<file path="config.mk">
export PLATFORM = ihp-sg13g2
export DESIGN_NAME = tdc_timestamp_decoder
export DESIGN_NICKNAME = d
export VERILOG_FILES = /design/src/rtl/tdc_timestamp_decoder.sv
export SDC_FILE = /design/constraint.sdc
export NUM_CORES = 1
export LEC_CHECK = 0
export BUFFER_PORTS_ARGS = -buffer_cell sg13g2_buf_2
export CAP_MARGIN = 20
export CORE_ASPECT_RATIO = 2
export CORE_MARGIN = 24
export CORE_UTILIZATION = 45
export CTS_CLUSTER_DIAMETER = 50
export DETAILED_ROUTE_END_ITERATION = 10
export GPL_TIMING_DRIVEN = 0
export PLACE_DENSITY = 0.65
export RECOVER_POWER = 50
export SETUP_SLACK_MARGIN = 0.4
export SYNTH_ARGS = -nofsm -noshare
export SYNTH_HDL_FRONTEND = slang
export SYNTH_SLANG_ARGS = --single-unit
export TNS_END_PERCENT = 50
</file>
<file path="constraint.sdc">
create_clock -name clock -period 1.1 [get_ports clock]
set_input_delay 0.055 -clock clock [delete_from_list [all_inputs] [get_ports clock]]
set_output_delay 0.055 -clock clock [all_outputs]
set_load 0.03 [all_outputs]
</file>
<file path="src/rtl/tdc_timestamp_decoder.sv">
// TDC timestamp decoder: turns the first non-zero thermometer sample after arming
// into a {coarse, fine} timestamp delivered over a one-entry valid/ready register.
module tdc_timestamp_decoder #(
    parameter int STAGES   = 5,
    parameter int COARSE_W = 16,
    parameter int FINE_W   = $clog2(STAGES + 1)
) (
    input  logic                clock,
    input  logic                reset,
    input  logic                arm,
    input  logic [STAGES-1:0]   thermo,
    output logic                ts_valid,
    input  logic                ts_ready,
    output logic [COARSE_W-1:0] ts_coarse,
    output logic [FINE_W-1:0]   ts_fine,
    output logic                ts_sat,
    output logic                overflow,
    input  logic                clr_overflow,
    output logic                busy
);

    typedef enum logic [1:0] {
        IDLE    = 2'd0,
        ARMED   = 2'd1,
        HOLDOFF = 2'd2
    } state_e;

    state_e state_q, state_d;

    logic [COARSE_W-1:0] coarse_q;

    logic                s1_vld_q;
    logic [COARSE_W-1:0] s1_coarse_q;
    logic [STAGES-1:0]   s1_thermo_q;

    logic                out_vld_q, out_vld_d;
    logic [COARSE_W-1:0] out_coarse_q, out_coarse_d;
    logic [FINE_W-1:0]   out_fine_q, out_fine_d;
    logic                out_sat_q, out_sat_d;
    logic                ovf_q, ovf_d;

    logic                hit;
    logic                launch;
    logic [FINE_W-1:0]   pop;
    logic                load;
    logic                drop;

    assign hit    = |thermo;
    assign launch = (state_q == ARMED) && hit;

    always_comb begin
        state_d = state_q;
        unique case (state_q)
            IDLE: begin
                if (arm) state_d = hit ? HOLDOFF : ARMED;
            end
            ARMED: begin
                if (hit)       state_d = HOLDOFF;
                else if (!arm) state_d = IDLE;
            end
            HOLDOFF: begin
                if (!hit) state_d = arm ? ARMED : IDLE;
            end
            default: state_d = IDLE;
        endcase
    end

    // Bubble-tolerant fine code: plain count of ones, position ignored.
    always_comb begin
        pop = '0;
        for (int i = 0; i < STAGES; i++) begin
            pop = pop + FINE_W'(s1_thermo_q[i]);
        end
    end

    assign load = s1_vld_q && (!out_vld_q || ts_ready);
    assign drop = s1_vld_q && out_vld_q && !ts_ready;

    always_comb begin
        out_vld_d    = out_vld_q;
        out_coarse_d = out_coarse_q;
        out_fine_d   = out_fine_q;
        out_sat_d    = out_sat_q;
        ovf_d        = ovf_q;
        if (load) begin
            out_vld_d    = 1'b1;
            out_coarse_d = s1_coarse_q;
            out_fine_d   = pop;
            out_sat_d    = &s1_thermo_q;
        end else if (ts_ready) begin
            out_vld_d = 1'b0;
        end
        if (clr_overflow) ovf_d = 1'b0;
        if (drop)         ovf_d = 1'b1;
    end

    always_ff @(posedge clock) begin
        if (reset) begin
            state_q      <= IDLE;
            coarse_q     <= '0;
            s1_vld_q     <= 1'b0;
            s1_coarse_q  <= '0;
            s1_thermo_q  <= '0;
            out_vld_q    <= 1'b0;
            out_coarse_q <= '0;
            out_fine_q   <= '0;
            out_sat_q    <= 1'b0;
            ovf_q        <= 1'b0;
        end else begin
            state_q      <= state_d;
            coarse_q     <= coarse_q + 1'b1;
            s1_vld_q     <= launch;
            if (launch) begin
                s1_coarse_q <= coarse_q;
                s1_thermo_q <= thermo;
            end
            out_vld_q    <= out_vld_d;
            out_coarse_q <= out_coarse_d;
            out_fine_q   <= out_fine_d;
            out_sat_q    <= out_sat_d;
            ovf_q        <= ovf_d;
        end
    end

    assign ts_valid  = out_vld_q;
    assign ts_coarse = out_coarse_q;
    assign ts_fine   = out_fine_q;
    assign ts_sat    = out_sat_q;
    assign overflow  = ovf_q;
    assign busy      = (state_q != IDLE);

endmodule

</file>
Word-level counts from Yosys, hierarchy flattened:

Cells that the tools add are included.
W data, S select, Z words.

* flip-flop bits (word level): 62
* input bits: 10
* word-level logic and storage cells: 45

* add/subtract/negate cells: 5
* equality and inequality tests: 5
* muxes and demuxes: 11
* reduce and logical (&&, ||, !) cells: 14

Operators with widths (count)
* $add A16 B1 Y16 const B: 1
* $mux W2: 5
* $add A3 B1 Y3: 2
* $pmux W2 S3: 1
* $reduce_bool A2 Y1: 3
* $mux W1: 5
* $reduce_and A5 Y1: 1
* $reduce_or A5 Y1: 1
* $logic_and A1 B1 Y1: 4
* $ne A2 B2 Y1 const B: 2
* $add A2 B1 Y3: 1
* $ne A3 B3 Y1 const B: 1
* $reduce_and A3 Y1: 1
* $add A1 B1 Y2: 1
* $eq A2 B1 Y1 const B: 1
* $eq A2 B2 Y1 const B: 1
* $logic_not A1 Y1: 2
* $logic_not A2 Y1: 1
* $logic_or A1 B1 Y1: 1

Depth between registers and ports, before layout:

Gate-level depths: netlist of the first run.

* depth in word-level cells: 4
* mapped depth: 6

Worst setup path before layout of the first run:

No wires, ideal clock.

* path kind: reg2reg
* from: reg coarse_q[0]
* to: reg coarse_q[15]
* arrival: 0.791 ns
* required time: 0.975 ns
* setup slack: 0.184 ns
* stages on the path, launching flop included: 6
* period minus slack after synthesis: 0.916 ns
* path through: dfrbpq_1 -> nand4_1 -> buf_4 -> nor4_1 -> xnor2_1 -> nor2_1

* longest elaborated chain between the ends: 1

RTL lines
* start: declaration: RTL line 30 `logic [COARSE_W-1:0] coarse_q;`
* start signal: assignment: RTL line 111 `coarse_q <= coarse_q + 1'b1;`
* $add A16 B1 Y16: RTL line 111

No other way between the ends.
A chain may end at the register's enable or synchronous reset.

Worst setup path after layout of the first run:

* from: reg out_vld_q, in the netlist ts_valid
* to: reg out_fine_q[2], in the netlist ts_fine[2]

* longest elaborated chain between the ends: 3

RTL lines
* start: declaration: RTL line 36 `logic out_vld_q, out_vld_d;`
* start signal: assignment: RTL line 117 `out_vld_q <= out_vld_d;`
* $logic_not A1 Y1: RTL line 76 `assign load = s1_vld_q && (!out_vld_q || ts_ready);`
* $logic_or A1 B1 Y1: RTL line 76
* $logic_and A1 B1 Y1: RTL line 76
* end signal: assignment: RTL line 119 `out_fine_q <= out_fine_d;`
* end: declaration: RTL line 38 `logic [FINE_W-1:0] out_fine_q, out_fine_d;`

No other way between the ends.

==> results of run 1 <==
-- state kept, by name, indices dropped and copies added, names as in the netlist --
signal	count
s1_vld_q	1
ts_fine	3
ts_coarse	16
overflow	1
coarse_q	16
ts_sat	1
state_q	2
ts_valid	1
s1_thermo_q	5
s1_coarse_q	16
-- cells in the mapped netlist --
cell | count | share of area
nand2_1 | 62 | 0.084
buf_4 | 1 | 0.0027
tiehi | 1 | 0.0014
or2_1 | 1 | 0.0017
inv_1 | 7 | 0.0071
dfrbpq_1 | 62 | 0.57
nand2_2 | 20 | 0.041
buf_1 | 7 | 0.0095
a21oi_2 | 20 | 0.054
nand4_1 | 4 | 0.0081
and4_1 | 1 | 0.0027
o21ai_1 | 5 | 0.0084
nor4_1 | 7 | 0.014
nand3b_1 | 2 | 0.0047
a22oi_1 | 1 | 0.0020
a21oi_1 | 22 | 0.037
buf_8 | 1 | 0.0044
xnor2_1 | 13 | 0.035
nor2b_1 | 3 | 0.0051
nor4_2 | 1 | 0.0041
nor3_1 | 5 | 0.0084
xor2_1 | 5 | 0.014
nand3_1 | 10 | 0.017
nor2_1 | 20 | 0.027
buf_2 | 4 | 0.0068
nor2_2 | 1 | 0.0020
nand2b_1 | 2 | 0.0034
and2_1 | 1 | 0.0017
and3_1 | 2 | 0.0047
a21o_1 | 2 | 0.0047
or3_1 | 1 | 0.0024
buf_16 | 2 | 0.017
-- cell type report --
class                           instances  area, um2  area share
Multi-Input combinational cell        211       2400       0.290
Inverter                                7       39.9     0.00481
Sequential cell                        62       3060       0.369
Tie cell                               62        450      0.0542
Timing Repair Buffer                   84       1180       0.143
Buffer                                 15        307      0.0370
Clock buffer                           30        844       0.102
Clock inverter                          2       10.9     0.00131
-- logic make-up (layout without fill, tap and decap cells) --
| family | count (synthesis) | in the layout | share of synthesized area |
|---|---|---|---|
| buffers and inverters | 22 | 138 | 0.0473 |
| AOI/OAI and AO/OA | 50 | 50 | 0.106 |
| other | 1 | 62 | 0.00135 |
| xor gates and xnor gates | 18 | 18 | 0.0486 |
| and+or+nand+nor | 143 | 143 | 0.231 |
| DFF | 62 | 62 | 0.565 |
-- worst paths after layout --
path           startpoint            to  slack [ns]  cells after the start
max              ts_valid    ts_fine[2]        0.01                      7
min             thermo[4]    state_q[1]        0.06                      4
max reg2reg      ts_valid    ts_fine[2]        0.01                      7
min reg2reg  ts_coarse[2]  ts_coarse[2]        0.30                      2
-- metal layers --
layer,GRT usage,vias to the layer above,share of wire
Metal5,0,-,0
Metal4,0,0,0.040
Metal3,0.0686,52,0.31
Metal2,0.192,1089,0.65
Metal1,-,1313,-
-- report_power, final --
| group | switching (mW) | internal (mW) | total [mW] |
|---|---|---|---|
| registers | 0.00450 | 3.07 | 3.08 |
| logic | 0.0927 | 0.0506 | 0.143 |
| clock network | 0.840 | 2.31 | 3.15 |
| total | 0.937 | 5.43 | 6.37 |
-- layout by cell type (no fill, tap or decap), drive strengths merged, types with 3 or more instances in the layout --
master and count:
a21oi 42, buf 122, dfrbpq 62, dlygate4sd3 7
inv 9, nand2 82, nand3 10, nand4 4
nor2 21, nor2b 3, nor3 5, nor4 8
o21ai 5, tiehi 62, xnor2 13, xor2 5
-- critical path, cell delays in order (launching register included) --
cell,delay [ns]
dfrbpq_2,0.18
buf_1,0.06
nor2b_1,0.10
nor2_1,0.10
buf_1,0.17
buf_4,0.17
o21ai_1,0.08
nor2b_1,0.09
-- repair_timing --
item | 4_1_cts | 5_1_grt
endpoints found under the setup margin | 56 | 66
hold buffers | 7 | 0
setup buffers | 25 | 6
pin swaps | 22 | 37
gates cloned | 0 | 0
gates resized for setup | 71 | 68
hold endpoints to repair | 8 | 0
==> summary.txt, run 1 <==
Synthesis
  • Yosys warns: 1
  • Post-synthesis instance total: 296
  • Part of the Yosys area used for sequential elements: 0.565
  • Count of cell types in the netlist: 32
  • Yosys reg bits: 62
  • Cell Area, Synth: 5370 um2
  • Syn Area/Cell: 18.2 um2

Floorplanning
  • Die area: 25400 um2
  • Number of well taps: 0
  • Placement row count: 40
  • Die X: 125 um
  • Initial Utilization: 0.463
  • I/O pin count: 33
  • Die Ht: 203 um
  • Core area: 11600 um2

Flow run
  • Max-Cap Viols: 0

STA
  • Final Hold Fails: 0
  • Setup violators final: 0
  • Worst-margin pin slew: 0.233 ns
  • Relative slew slack: 0.907
  • Max-fanout violation count: 1
  • Post-layout minimum cycle time: 1.09 ns
  • Final period util: 0.989
  • RSZ-0062 raised after global routing: yes
  • Hold_ws: 0.0559 ns
  • Max frequency: 920 MHz
  • Final worst setup slack: 0.0125 ns
  • Fin Setup TNS: 0 ns
  • Slew Viols, Final: 0
  • Clk_skew: 0.00502 ns

Status
  • Status: complete, but fails checks
  • Violated checks: fanout limit

Clock network
  • H-tree Lvls: 4
  • Worst skew pair latency: 0.29 ns
  • CTS Buf Count: 17
  • Root Driver: buf_8
  • Clk sinks: 62
  • CTS tree: done
  • CTS Buffer Depth: 2
  • Clock transition at path regs: 0.03 ns

Route
  • Remaining DRCs: 0
  • DRT Wirelength: 11300 um
  • Mean routed wirelength per cell: 23.8 um
  • Metal2 WL: 7350 um
  • Total number of vias: 2454
  • DRT Pass-1 Iters: 4
  • Metal4 WL: 447 um
  • Post-DRT Antenna Nets: 0
  • Vias per inst: 5.19
  • Metal3 wire len: 3480 um
  • DRT iter0 DRCs: 171

Layout
  • Fillers: 510
  • Fin cells: 473
  • Final Util: 0.714
  • Nets@finish: 470
  • Final instance area: 8300 um2
  • ANT cells: 0
  • Ratio of cells with drive above 1 in the final layout: 0.393
  • Syn-to-layout area delta: 54.4%

Place
  • Placer congestion estimate: 0.525
  • Placed cells: 403
  • Port bufs: 31
  • Post-DP Area: 6350 um2
  • Detailed Place HPWL: 7560 um
  • Pre-CTS WS: -0.191 ns

Critical path
  • Max FO, Critical Path: 7
  • Nature of the critical path endpoint: flop
  • Crit path required time: 1.26 ns
  • Startpoint Class: flop
  • WP data arrival: 1.24 ns
  • WS Path Type: flop to flop

Global route
  • Initial antenna violation count: 0
  • GR Util All Layers: 0.0615
  • Largest net degree at the start of global routing: 17
  • First-pass GRT wire length: 16500 um
  • Global route overflow: 0
  • Vias in the first global route: 2414

Worst hold path
  • Hold WC Path Type: primary input to flop

Power and ir drop
  • Static Leak: 280 nW
  • Maximum vdd drop: 10.2 mV
  • P per Cell Area: 768 nW/um2
  • Total Power: 6.37 mW
Note: power is estimated with default switching activity, not from simulation.
==> run 2: changes to the inputs <==
CTS_CLUSTER_SIZE = 8   (was not set)
PLACE_DENSITY = not set   (was 0.65)
PLACE_DENSITY_LB_ADDON = 0.05   (was not set)
==> run 2 against run 1 <==
The run still ends with fanout limit unresolved. Maximum frequency increased by 9.0%. Clock power hardly changed. Critical path depth is 1 lower. Setup slack better by 0.090 ns. Non-clock buffer count shrank 7. Largest cell class unchanged.
==> summary.txt, run 2 (same netlist as run 1, synthesis figures left out) <==
Global route
  • GR Util All Layers: 0.0610
  • Largest net degree at the start of global routing: 17
  • Initial antenna violation count: 0
  • First-pass GRT wire length: 16400 um
  • Vias in the first global route: 2430
  • Global route overflow: 0

Layout
  • Final instance area: 7880 um2
  • Commonest non-fill, non-tap cells in the layout: buf_1, tiehi, nand2_1, dfrbpq_1, nand2_2
  • Syn-to-layout area delta: 46.6%
  • Ratio of cells with drive above 1 in the final layout: 0.296
  • Final Util: 0.678
  • Commonest non-fill, non-tap cell in the layout: buf_1
  • ANT cells: 0
  • Nets@finish: 463

Critical path
  • Worst reg2reg setup slack: 0.10 ns
  • WS Path Type: flop to flop
  • Reg2Reg Depth: 6
  • R2R Path Start: coarse_q[1]
  • WP data arrival: 1.17 ns
  • Startpoint Class: flop
  • Worst reg2reg endpoint: coarse_q[15]
  • Nature of the critical path endpoint: flop
  • Crit path required time: 1.27 ns
  • Max FO, Critical Path: 8

Floorplanning
  • Placement row count: 40
  • Number of well taps: 0
  • Die area: 25400 um2
  • Core area: 11600 um2
  • Initial Utilization: 0.463
  • I/O pin count: 33
  • Die X: 125 um
  • Die Ht: 203 um

Worst hold path
  • Hold WC Path Type: primary input to flop
  • Min-Delay Endpoint: state_q[1]
  • Min-Delay Path Depth: 4
  • Hold Crit Start: thermo[4]

Power and ir drop
  • P per Cell Area: 808 nW/um2
  • Internal power: 5.43 mW
  • Maximum vdd drop: 6.42 mV
  • Clock power share: 0.495
  • Switching pwr: 0.936 mW
  • Total Power: 6.37 mW
  • Gate power share: 0.022
  • Sequential power share: 0.483
  • Switching Fraction: 0.147
  • Static Leak: 288 nW

STA
  • Setup violators final: 0
  • Final period util: 0.907
  • Max-fanout violation count: 1
  • Relative slew slack: 0.899
  • Slew Viols, Final: 0
  • Clk_skew: 0.00412 ns
  • RSZ-0062 raised after global routing: yes
  • Max frequency: 1000 MHz
  • Fin Setup TNS: 0 ns
  • Worst-margin pin slew: 0.253 ns
  • Post-layout minimum cycle time: 0.997 ns
  • Final Hold Fails: 0

Route
  • Total number of vias: 2423
  • DRT iter0 DRCs: 129
  • Metal2 WL: 6240 um
  • Mean routed wirelength per cell: 22.5 um
  • Post-DRT Antenna Nets: 0
  • Metal3 wire len: 3660 um
  • Remaining DRCs: 0
  • DRT Pass-1 Iters: 4
  • DRT Wirelength: 10500 um
  • Metal4 WL: 603 um
  • Vias per inst: 5.20

Flow run
  • Max-Cap Viols: 0

Place
  • Post-DP Area: 6350 um2
  • Placer congestion estimate: 0.522
  • Port bufs: 31
  • Detailed Place HPWL: 7670 um

Status
  • Violated checks: fanout limit
  • Status: complete, but fails checks

Clock network
  • CTS Buffer Depth: 2
  • CTS tree: done
  • Root Driver: buf_8
  • CTS Buf Count: 17
  • Worst skew pair latency: 0.29 ns
  • H-tree Lvls: 4
  • Clock transition at path regs: 0.03 ns
  • Clk sinks: 62
==> run 2: per-layer routing <==
layer	GRT usage	vias up	share of wire
Metal1	-	1308	-
Metal2	0.179	1060	0.59
Metal3	0.0766	55	0.35
Metal4	0	0	0.057
Metal5	0	-	0
==> run 2: metrics by stage <==
step	hold WS (ns)	std cells	worst slack, ns
floorplan	0.145	357	0.216
global placement	0.223	388	0.0330
detailed placement	0.222	403	-0.262
CTS	0.0459	465	0.0671
global route	0.0499	466	0.0425
finish	0.0523	466	0.103
==> run 2: timing repair <==
action                                 4_1_cts  5_1_grt
resized for setup                           55       18
pin swaps                                   16       18
setup endpoints to repair                   56       66
setup buffers                               23        1
endpoints found under the hold margin        8        0
hold buffers                                 7        0
==> run 2: worst max path at each step <==
stage                            from           end  slack, ns  depth (start not counted)
after floorplan           coarse_q[1]  coarse_q[15]       0.22                          5
after global placement    coarse_q[1]  coarse_q[15]       0.03                          5
after detailed placement     s1_vld_q  ts_coarse[6]      -0.26                          7
after CTS                 coarse_q[0]  coarse_q[15]       0.07                          6
after global routing         ts_valid  ts_coarse[6]       0.04                          7
final                     coarse_q[1]  coarse_q[15]       0.10                          6
==> run 2: worst max-delay path, stage by stage (launching register included) <==
cell	delay [ns]
dfrbpq_2	0.18
nand4_1	0.17
buf_4	0.14
buf_16	0.08
nor4_2	0.14
xnor2_1	0.12
nor2_1	0.04
==> run 2: power groups by stage <==
stage	Clock, mW	Combinational, mW	Sequential (mW)
6_report	3.15	0.138	3.08
4_1_cts	3.20	0.135	3.08
3_3_place_gp	0	0.0940	3.11
2_1_floorplan	0	0.0645	3.11
5_1_grt	3.31	0.156	3.08
3_5_place_dp	0	0.102	3.11
==> run 2: layout make-up <==
cell class / instances / area [um2]
repair buffers: 77 / 953
fillers: 576 / 3730
clock buffers: 30 / 844
clock inverters: 2 / 10.9
tie cells: 62 / 450
plain buffers: 15 / 283
multi-input cells: 211 / 2230
inverters: 7 / 39.9
flip-flops and latches: 62 / 3070
==> run 3: changes to the inputs <==
CORE_UTILIZATION = 25   (was 45)
==> run 3 against run 2 <==
The flow still finishes with violations (fanout limit). Critical path type unchanged. Core utilization fell by 27 points. Clock-buffer cell count unchanged. Setup slack got worse by 0.026 ns. Die area is 53% higher.
==> summary.txt, run 3 (same netlist as run 1, synthesis figures left out) <==
Power and ir drop
  • Internal power: 5.45 mW
  • Static Leak: 840 nW
  • P per Cell Area: 753 nW/um2
  • Maximum vdd drop: 6.78 mV
  • Clock power share: 0.498
  • Gate power share: 0.025
  • Switching pwr: 1.00 mW
  • Total Power: 6.45 mW
  • Sequential power share: 0.477
  • Switching Fraction: 0.155

Status
  • Violated checks: fanout limit
  • Status: complete, but fails checks

Global route
  • First-pass GRT wire length: 18500 um
  • Largest net degree at the start of global routing: 17
  • GR Util All Layers: 0.0453
  • Vias in the first global route: 2553
  • Initial antenna violation count: 0
  • Global route overflow: 0

STA
  • Max-fanout violation count: 1
  • Slew Viols, Final: 0
  • Final Hold Fails: 0
  • Hold_ws: 0.0603 ns
  • Worst-margin pin slew: 0.306 ns
  • Max frequency: 977 MHz
  • Setup violators final: 0
  • Relative slew slack: 0.878
  • Final period util: 0.930
  • Clk_skew: 0.00654 ns
  • Post-layout minimum cycle time: 1.02 ns
  • RSZ-0062 raised after global routing: yes

Critical path
  • Startpoint Class: flop
  • Reg2Reg Depth: 7
  • WP data arrival: 1.20 ns
  • Max FO, Critical Path: 7
  • Worst reg2reg setup slack: 0.08 ns
  • Crit path required time: 1.28 ns
  • WS Path Type: flop to flop
  • R2R Path Start: coarse_q[1]
  • Worst reg2reg endpoint: coarse_q[14]
  • CP startpoint: coarse_q[1]
  • Setup crit end: coarse_q[14]
  • Nature of the critical path endpoint: flop

Route
  • Top sig layer: Metal4
  • Post-DRT Antenna Nets: 0
  • DRT iter0 DRCs: 104
  • Mean routed wirelength per cell: 25.7 um
  • Total number of vias: 2391
  • DRT Pass-1 Iters: 4
  • Metal3 wire len: 4750 um
  • Vias per inst: 4.99
  • Metal2 WL: 7370 um
  • Metal4 WL: 176 um
  • Remaining DRCs: 0
  • DRT Wirelength: 12300 um

Floorplanning
  • Die area: 38700 um2
  • Number of well taps: 0
  • Core area: 21100 um2
  • I/O pin count: 33
  • Placement row count: 54
  • Die X: 152 um
  • Initial Utilization: 0.255
  • Die Ht: 255 um

Clock network
  • H-tree Lvls: 4
  • Worst skew pair latency: 0.29 ns
  • CTS Buffer Depth: 2
  • Root Driver: buf_8
  • CTS Buf Count: 17
  • Clk sinks: 62
  • CTS tree: done
  • Clock transition at path regs: 0.03 ns

Layout
  • Commonest non-fill, non-tap cell in the layout: tiehi
  • Fillers: 1350
  • Syn-to-layout area delta: 59.4%
  • ANT cells: 0
  • Commonest non-fill, non-tap cells in the layout: tiehi, nand2_2, buf_1, dfrbpq_1, a21oi_2
  • Ratio of cells with drive above 1 in the final layout: 0.430
  • Nets@finish: 476

Place
  • Detailed Place HPWL: 9060 um
  • Port bufs: 31
  • Placer congestion estimate: 0.476

Flow run
  • Max-Cap Viols: 0

Worst hold path
  • Hold WC Path Type: primary input to flop
==> run 3: what timing repair did <==
action                     CTS  global route
cloned                       0             0
setup buffers               26            11
pin swaps                   18            59
hold buffers                 7             0
hold endpoints to repair     8             0
resized for setup           59            77
setup endpoints to repair   56            66
==> run 3: power by group through the flow <==
| stage | combinational (mW) | clock, mW | sequential, mW |
|---|---|---|---|
| final | 0.161 | 3.21 | 3.08 |
| after global routing | 0.179 | 3.39 | 3.08 |
| after CTS | 0.142 | 3.27 | 3.08 |
| after detailed placement | 0.108 | 0 | 3.11 |
| after global placement | 0.0998 | 0 | 3.11 |
| after floorplan | 0.0645 | 0 | 3.11 |
==> run 3: area by class of cell <==
cell class / count / area [um2] / area share
buffer: 15 / 305 / 0.0356
timing repair buffer: 90 / 1480 / 0.172
multi-input combinational: 211 / 2360 / 0.276
inverter: 7 / 43.5 / 0.00508
sequential: 62 / 3070 / 0.359
clock inverter: 2 / 10.9 / 0.00127
clock buffer: 30 / 844 / 0.0985
tie: 62 / 450 / 0.0525
==> run 3: routing by layer <==
layer,vias up,track usage
Metal5,-,0
Metal4,0,0
Metal3,15,0.0631
Metal2,1032,0.126
Metal1,1344,-
==> run 3: worst max-delay path, stage by stage, from the launching register on <==
cell and delay, ns:
dfrbpq_2 0.18, nand4_1 0.18, buf_4 0.14, buf_16 0.08, buf_8 0.07, nor4_2 0.11, xnor2_1 0.12, nor2_1 0.04
==> run 3: how the worst min path moves through the flow <==
stage / from / to / slack [ns] / cells past startpoint
floorplan: arm / state_q[0] / 0.15 / 1
global placement: arm / state_q[0] / 0.22 / 2
detailed placement: arm / state_q[0] / 0.22 / 2
CTS: thermo[4] / state_q[1] / 0.04 / 4
global route: thermo[4] / state_q[1] / 0.04 / 4
finish: thermo[4] / state_q[1] / 0.06 / 4
==> run 3: through the flow <==
step	area (um2)	utilization	TNS [ns]	instances	setup slack [ns]
floorplan	5960	-	0	357	0.216
global placement	6240	0.296	-0.0592	388	-0.0460
detailed placement	6350	0.301	-8.56	403	-0.350
CTS	7980	0.379	0	468	0.0396
global route	8570	0.407	-0.0175	479	-0.0175
finish	8570	0.407	0	479	0.0765
